`src/rtl/turn_pkg.sv`:
```
// turn_pkg: shared FSM states, widths, player ids and the clamped-target helper for turn_scheduler
package turn_pkg;
  typedef enum logic [2:0] {IDLE, ISSUE, WAIT_DONE, CHECK_WIN, GAME_OVER} turn_state_e;
  localparam int POS_W = 10;
  localparam logic PLAYER_P1 = 1'b0;
  localparam logic PLAYER_P2 = 1'b1;
  localparam int TILE_PX_D = 60;
  localparam int FLAG_X_D = 620;
  function automatic logic [POS_W-1:0] clamp_target(input logic [POS_W-1:0] pos, input logic [1:0] steps,
                                                   input int tile = TILE_PX_D, input int flag = FLAG_X_D);
    logic [POS_W:0] sum;
    sum = {1'b0, pos} + (POS_W+1)'(steps) * (POS_W+1)'(tile);
    return sum > (POS_W+1)'(flag) ? (POS_W)'(flag) : sum[POS_W-1:0];
  endfunction
endpackage

```
`src/rtl/turn_timeout_counter.sv`:
```
// turn_timeout_counter: counts cycles while enabled, saturates at TIMEOUT_CYCLES-1 and flags expiry
// ports: clk, rst_n (sync, active-low), i_clear, i_en, o_expired
module turn_timeout_counter #(
  parameter int TIMEOUT_CYCLES = 4000000
) (
  input  logic clk,
  input  logic rst_n,
  input  logic i_clear,
  input  logic i_en,
  output logic o_expired
);
  localparam int CW = $clog2(TIMEOUT_CYCLES + 1);
  logic [CW-1:0] r_cnt;
  assign o_expired = r_cnt == CW'(TIMEOUT_CYCLES - 1);
  always_ff @(posedge clk) begin
    if (!rst_n || i_clear) r_cnt <= '0;
    else if (i_en && !o_expired) r_cnt <= r_cnt + 1'b1;
  end
endmodule

```
`src/rtl/turn_scheduler.sv`:
```
// turn_scheduler: two-player turn sequencer; accepts moves, strobes target positions, awaits turn_done, detects win
// ports: clk, rst_n (sync, active-low), move_req/move_steps in, turn_done in;
//        pos_valid, active_player, player1_pos_x, player2_pos_x, busy, winner_valid, winner_id, timeout_err out
module turn_scheduler
  import turn_pkg::*;
#(
  parameter int TILE_PX        = 60,
  parameter int START_X        = 20,
  parameter int FLAG_X         = 620,
  parameter int MAX_STEPS      = 3,
  parameter int TIMEOUT_CYCLES = 4000000
) (
  input  logic             clk,
  input  logic             rst_n,
  input  logic             move_req,
  input  logic [1:0]       move_steps,
  input  logic             turn_done,
  output logic             pos_valid,
  output logic             active_player,
  output logic [POS_W-1:0] player1_pos_x,
  output logic [POS_W-1:0] player2_pos_x,
  output logic             busy,
  output logic             winner_valid,
  output logic             winner_id,
  output logic             timeout_err
);
  turn_state_e      r_state, w_next;
  logic             r_active, r_winner, r_err;
  logic [POS_W-1:0] r_p1, r_p2;
  logic [POS_W-1:0] w_cur_pos, w_target;
  logic             w_legal, w_expired, w_at_flag, w_timeout_hit;
  assign w_cur_pos     = r_active == PLAYER_P2 ? r_p2 : r_p1;
  assign w_target      = clamp_target(w_cur_pos, move_steps, TILE_PX, FLAG_X);
  assign w_legal       = move_req && move_steps != 2'd0 && int'(move_steps) <= MAX_STEPS;
  assign w_at_flag     = w_cur_pos == POS_W'(FLAG_X);
  // turn_done on the last permitted cycle beats the timeout
  assign w_timeout_hit = r_state == WAIT_DONE && w_expired && !turn_done;
  turn_timeout_counter #(.TIMEOUT_CYCLES(TIMEOUT_CYCLES)) u_tmo (
    .clk      (clk),
    .rst_n    (rst_n),
    .i_clear  (r_state != WAIT_DONE),
    .i_en     (r_state == WAIT_DONE),
    .o_expired(w_expired)
  );
  always_ff @(posedge clk) begin
    if (!rst_n) r_state <= IDLE;
    else r_state <= w_next;
  end
  always_comb begin
    w_next = r_state;
    case (r_state)
      IDLE:      w_next = w_legal ? ISSUE : IDLE;
      ISSUE:     w_next = WAIT_DONE;
      WAIT_DONE: w_next = (turn_done || w_expired) ? CHECK_WIN : WAIT_DONE;
      CHECK_WIN: w_next = w_at_flag ? GAME_OVER : IDLE;
      default:   w_next = GAME_OVER;
    endcase
  end
  always_ff @(posedge clk) begin
    if (!rst_n) begin
      r_active <= PLAYER_P1;
      r_p1     <= POS_W'(START_X);
      r_p2     <= POS_W'(START_X);
      r_winner <= PLAYER_P1;
      r_err    <= 1'b0;
    end else begin
      if (r_state == IDLE && w_legal) begin
        if (r_active == PLAYER_P2) r_p2 <= w_target;
        else r_p1 <= w_target;
      end
      if (w_timeout_hit) r_err <= 1'b1;
      if (r_state == CHECK_WIN) begin
        if (w_at_flag) r_winner <= r_active;
        else r_active <= ~r_active;
      end
    end
  end
  assign pos_valid     = r_state == ISSUE;
  assign busy          = r_state == ISSUE || r_state == WAIT_DONE || r_state == CHECK_WIN;
  assign winner_valid  = r_state == GAME_OVER;
  assign winner_id     = r_winner;
  assign timeout_err   = r_err;
  assign active_player = r_active;
  assign player1_pos_x = r_p1;
  assign player2_pos_x = r_p2;
endmodule
```
`config.mk`:
```
export PLATFORM = asap7
export DESIGN_NAME = turn_scheduler
export DESIGN_NICKNAME = d
export VERILOG_FILES = /design/src/rtl/turn_pkg.sv /design/src/rtl/turn_timeout_counter.sv /design/src/rtl/turn_scheduler.sv
export SDC_FILE = /design/constraint.sdc
export NUM_CORES = 1
export LEC_CHECK = 0
export ABC_CLOCK_PERIOD_IN_PS = 450
export BUFFER_PORTS_ARGS = -buffer_cell BUFx2_ASAP7_75t_R
export CAP_MARGIN = 5
export CORE_AREA = 2.5 2.5 13.9 14.1
export CORNER = TC
export CTS_CLUSTER_SIZE = 20
export DETAILED_ROUTE_END_ITERATION = 6
export DIE_AREA = 0 0 16.4 16.6
export HOLD_SLACK_MARGIN = 2.0
export SLEW_MARGIN = 5
export SYNTH_ARGS = -nofsm -noshare
export SYNTH_HDL_FRONTEND = slang
export SYNTH_HIERARCHICAL = 1
export SYNTH_MINIMUM_KEEP_SIZE = 0
export SYNTH_SLANG_ARGS = --single-unit
```
`constraint.sdc`:
```
# times in ps, capacitances in fF
create_clock -name clk -period 450 [get_ports clk]
set_input_delay 67.5 -clock clk [delete_from_list [all_inputs] [get_ports clk]]
set_output_delay 67.5 -clock clk [all_outputs]
set_load 1 [all_outputs]
```
==> run summary, run 1 <==
Post-synthesis cell count = 368
F_max = 2359 MHz
Final Critical Period = 423.9 ps
Syn_nets = 375
Root Buffer = BUFx4
Die width = 16.40 um
YS warnings = 33
CTS tree = built
Total GRT Usage = 4.169%
Area Overhead vs Synth = 10.59%
Overflow after GRT = 0
Crit-path max FO = 7
Detailed-route DRC error count = 0
Leak = 46.61 nW
Share of cells above drive strength 1 = 39.80%
Filler Cells Inserted = 664
Power Dens Cells = 5874 nW/um2
Final period util = 94.21%
Num Clock Sinks = 48
Final Setup Violations = 0
Cell Count Post-Placement = 473
Worst Tran Pin Value = 87.23 ps
Worst Setup Start Kind = register
Final Wtd Congestion = 0.5798
RSZ-0062 raised after global routing = no
FF/Latch Area = 14.00 um2
Vert. Die Dim = 16.60 um
Nets = 403
Drt first pass iters = 4
Crit path buf inv count = 1
Vias in the first global route = 3038
Synthesized flop and latch total = 48
Delay-heaviest family, CP = compound AO/OA/AOI/OAI gates
Status = completed
Hold Path Class = in -> reg
Initial drt markers = 103
Slowest stage delay, CP = 77 ps
Antenna-violating nets left = 0
Cts hold-fix bufs = 0
WP data arrival = 470 ps
First-pass GRT wire length = 1.498 mm
Cells resized by post-CTS repair = 0
CTS max path bufs = 2
Most frequent cells in the layout = DFFHQNx1, INVx1, OA21x2, BUFx2, AND2x2
Worst vdd ir = 1.656 mV
Synthesized cell area = 44.45 um2
Critical path class = reg -> reg
Multi-input logic area = 27.15 um2
Hold Fails Final Rpt = 0
Largest net degree at the start of global routing = 26
Post-synthesis cell type count = 38
Slew Limit Fails = 0
Per-cell routed wire length = 1.940 um
Core area = 128.6 um2
H-tree levels = 2
Clock buffer count from CTS = 5
Final non-filler cell total = 481
Sequential share of the synthesized area = 31.49%
Initial core utilization = 34.57%
Post-Route Setup TNS = 0 ps
Max cap viols = 0
Relative slew margins = 72.74%
Number of rows in the core area = 42
CTS clock-pin slew for the worst setup and hold paths = 31 ps
Worst EP required = 496 ps
DRT Wirelength = 933 um
Slowest-stage cell, CP = DFFHQNx1
Skew-Pair Late Insertion Delay = 62 ps
Post-CTS Setup Repair Bufs = 0
DR vias = 3237
Critical path cell sequence = AND2x2 > AOI21x1 > INVx2 > FAx1 > AO21x2 > AO222x2 > OR3x2 > AO21x1 > OA211x2 > AOI211x1
Fraction of registers with async set or reset after synthesis = 0%
# port buffers = 31
Worst clock skew = 4.747 ps
Top_reg_cell synth = DFFHQNx1
Syn Area/Cell = 0.1208 um2
Antenna Cells = 0
Vias per cell = 6.730
HPWL after detailed placement = 729.9 um
Most common cell after layout, fill and taps aside = DFFHQNx1
Die ar. = 272.2 um2
Io pins = 32
Worst setup EP type = register
## where the power goes
group	switching [mW]	leakage, nW	total (mW)	internal, mW
sequential	0.00323	10.5	0.133	0.130
combinational	0.0435	35.1	0.0819	0.0383
clock	0.0485	1.03	0.0735	0.0250
total	0.0952	46.6	0.289	0.194
## routing by layer
layer | up-vias | global-route usage (%) | wire length (um)
M5 | 0 | 1.171 | 25
M6 | 0 | 0 | 0
M7 | - | 0 | 0
M1 | 1323 | - | -
M2 | 1739 | 9.535 | 401
M3 | 148 | 7.761 | 431
M4 | 27 | 1.822 | 75
## synthesized netlist by cell type, drive strengths merged (11+ instances only)
cell    number  area [um2]
AND4        11       1.123
OR3         19       1.677
INV         47       2.114
OAI21       11       1.283
DFFHQN      48       14.00
NAND2       18       1.575
AND3        26       2.289
AO21        18       1.589
NOR2        11      0.9623
OA211       11       1.283
OA21        38       3.878
XNOR2       12       1.925
BUF         14       1.196
OR4         13       1.327
AND2        31       2.770
## area by class of cell
type	instances	share of cell area (%)
repair buffers	35	5.308
clock buffers	5	1.038
flip-flops and latches	48	28.47
clock inverters	3	0.6821
well taps	84	4.982
multi-input cells	259	55.22
inverters	47	4.300
## final timing paths
kind	from	endpoint	slack, ps	cells after the start
setup / recovery	active_player$_SDFFE_PN0P_	player2_pos_x[0]$_SDFFE_PN0P_	26	10
hold reg to reg	u_tmo/r_cnt[7]$_SDFFE_PP0P_	u_tmo/r_cnt[7]$_SDFFE_PP0P_	53	1
setup reg to reg	active_player$_SDFFE_PN0P_	player2_pos_x[0]$_SDFFE_PN0P_	26	10
hold / removal	turn_done	timeout_err$_SDFFE_PN0P_	47	4
## tightest hold or removal path: cells and delay by family
kind / cells / cell delay, ps
compound gates: 1 / 22
buf+inv: 2 / 22
simple gates: 1 / 14
## state kept, by name, summed over array words and instances, names as in the netlist
register and cells:
player1_pos_x 10, timeout_err 1, player2_pos_x 10, r_state 3
u_tmo/r_cnt 22, winner_id 1, active_player 1
## cell families (layout without fill, tap and decap cells)
group	Yosys count	in the layout	synth area share, %
buf+inv	61	90	7.445
fa+ha+maj	1	1	0.4592
flops	48	48	31.49
xor+xnor	19	19	6.855
compound gates	96	96	23.88
simple gates	143	143	29.88
## through the flow
stage | instance area, um2 | hold WS, ps | power (mW) | util (%) | worst slack (ps)
2_1_floorplan | 44.45 | 51.40 | 0.2097 | - | 49.50
3_3_place_gp | 48.32 | 53.42 | 0.2208 | 37.57 | 36.30
3_5_place_dp | 48.32 | 54.56 | 0.2211 | 37.57 | 31.85
4_1_cts | 49.16 | 45.73 | 0.2903 | 38.23 | 25.80
5_1_grt | 49.16 | 46.39 | 0.2980 | 38.23 | 7.112
6_report | 49.16 | 46.83 | 0.2888 | 38.23 | 26.06
No activity file was read; power rests on OpenSTA's default activity.
==> inputs of run 2 (changes only) <==
--- a/config.mk
+++ b/config.mk
@@ -13,6 +13,7 @@
 export CTS_CLUSTER_SIZE = 20
 export DETAILED_ROUTE_END_ITERATION = 6
 export DIE_AREA = 0 0 16.4 16.6
+export GPL_TIMING_DRIVEN = 0
 export HOLD_SLACK_MARGIN = 2.0
 export SLEW_MARGIN = 5
 export SYNTH_ARGS = -nofsm -noshare
==> run 2 against run 1 <==
Net effect:
- critical path type unchanged
- final cell count increased by 1.7%
- critical path depth rose by 2
- fmax fell by 1.6%
- via count rose by 2.4%
==> run summary, run 2 (synthesis results as in run 1) <==
Status = completed
Power Dens Cells = 5792 nW/um2
Final Setup Violations = 0
Hold Fails Final Rpt = 0
Nets = 412
Initial core utilization = 34.57%
Root Buffer = BUFx4
Num Clock Sinks = 48
Worst Tran Pin Value = 77.04 ps
Worst clock skew = 4.349 ps
Antenna Cells = 0
Vias per cell = 6.777
F_max = 2322 MHz
Overflow after GRT = 0
CTS clock-pin slew for the worst setup and hold paths = 27 ps
Cts hold-fix bufs = 0
Delay-heaviest family, CP = compound AO/OA/AOI/OAI gates
Max cap viols = 0
Most common cell after layout, fill and taps aside = DFFHQNx1
Design area = 49.88 um2
DR vias = 3314
# port buffers = 30
Worst vdd ir = 1.388 mV
Largest register FFs = 22
CTS max path bufs = 2
Slowest-stage cell, CP = DFFHQNx1
Initial drt markers = 50
Die width = 16.40 um
First-pass GRT wire length = 1.508 mm
DRT Wirelength = 941 um
Die ar. = 272.2 um2
Most flops, register = u_tmo/r_cnt
Per-cell routed wire length = 1.924 um
Skew-Pair Late Insertion Delay = 60 ps
Crit path buf inv count = 2
Slowest stage delay, CP = 57 ps
RSZ-0062 raised after global routing = no
Final Wtd Congestion = 0.5460
WP data arrival = 478 ps
Leak = 47.92 nW
CTS tree = built
Clock buffer count from CTS = 5
Drt first pass iters = 4
Cell Count Post-Placement = 482
Area Overhead vs Synth = 12.20%
Final non-filler cell total = 489
Critical path class = reg -> reg
H-tree levels = 2
Critical path cell sequence = BUFx6f > AND2x2 > AOI21x1 > NAND2x1 > FAx1 > AO21x2 > AO222x2 > OR3x2 > AO21x1 > OA21x2 > BUFx3 > OAI21x1
DP Worst Slack = 15.35 ps
Final period util = 95.72%
Number of rows in the core area = 42
Post-Route Setup TNS = 0 ps
Final Critical Period = 430.8 ps
Largest net degree at the start of global routing = 14
Worst Setup Start Kind = register
Worst EP required = 497 ps
Io pins = 32
DP Area = 49.09 um2
Cells resized by post-CTS repair = 0
HPWL after detailed placement = 738.4 um
Most frequent cells in the layout = DFFHQNx1, INVx1, BUFx2, OA21x2, AND2x2
Worst setup EP type = register
Core area = 128.6 um2
Share of cells above drive strength 1 = 40.99%
Total GRT Usage = 4.237%
Hold Path Class = in -> reg
Detailed-route DRC error count = 0
Vert. Die Dim = 16.60 um
Post-route setup slack = 19.24 ps
Relative slew margins = 75.93%
Antenna-violating nets left = 0
Slew Limit Fails = 0
Vias in the first global route = 3029
Post-CTS Setup Repair Bufs = 0
Crit-path max FO = 8
==> run 2: cell count changes in the layout (fill, tap and decap cells not counted), sizes merged <==
cell	before	now
INV	50	47
BUF	40	51
==> run 2: worst reg2reg max path, delay by kind of cell, from the launching register on <==
kind / cells / stage delay, ps
AND/OR/NAND/NOR: 3 / 100
adder cells (fa/ha/maj): 1 / 34
AO/OA/AOI/OAI: 6 / 178
buffers and inverters: 2 / 49
flip-flops: 1 / 57
==> run 2: path summary, 6_finish.rpt <==
check / slack, ps / start / endpoint / depth (start not counted)
setup / recovery: 19 / active_player$_SDFFE_PN0P_ / player2_pos_x[4]$_SDFFE_PN1P_ / 12
hold / removal: 48 / turn_done / timeout_err$_SDFFE_PN0P_ / 4
setup reg to reg: 19 / active_player$_SDFFE_PN0P_ / player2_pos_x[4]$_SDFFE_PN1P_ / 12
hold reg to reg: 53 / u_tmo/r_cnt[7]$_SDFFE_PP0P_ / u_tmo/r_cnt[7]$_SDFFE_PP0P_ / 1
==> run 2: per-layer routing <==
metal  vias to the layer above  routed length (um)  part of all wire, %  global-route usage, %
M3                         139                 444                   47                  7.913
M7                           -                   0                    0                      0
M2                        1806                 393                   42                  9.769
M6                           0                   0                    0                      0
M4                          29                  83                  8.8                  1.837
M5                           0                  20                  2.1                  1.098
M1                        1340                   -                    -                      -
==> run 2: final cells by class <==
type / instances / area, um2
sequential: 48 / 14.00
fill: 660 / 78.72
tap: 84 / 2.449
multi-input combinational: 259 / 27.15
inverter: 47 / 2.114
timing repair buffer: 30 / 2.187
clock buffer: 7 / 0.7873
buffer: 14 / 1.196
==> run 2: report_power, final <==
| group | leakage (nW) | internal, mW | switching (mW) | total [mW] |
|---|---|---|---|---|
| sequential | 10.5 | 0.130 | 0.00292 | 0.133 |
| clock | 0.972 | 0.0317 | 0.0399 | 0.0716 |
| combinational | 36.4 | 0.0395 | 0.0444 | 0.0839 |
==> run 2: stage by stage <==
stage	hold slack (ps)	power [mW]	util (%)
2_1_floorplan	51.40	0.2097	-
3_3_place_gp	53.48	0.2225	38.17
3_5_place_dp	54.65	0.2230	38.17
4_1_cts	47.22	0.2917	38.79
5_1_grt	46.61	0.2983	38.79
6_report	48.25	0.2889	38.79
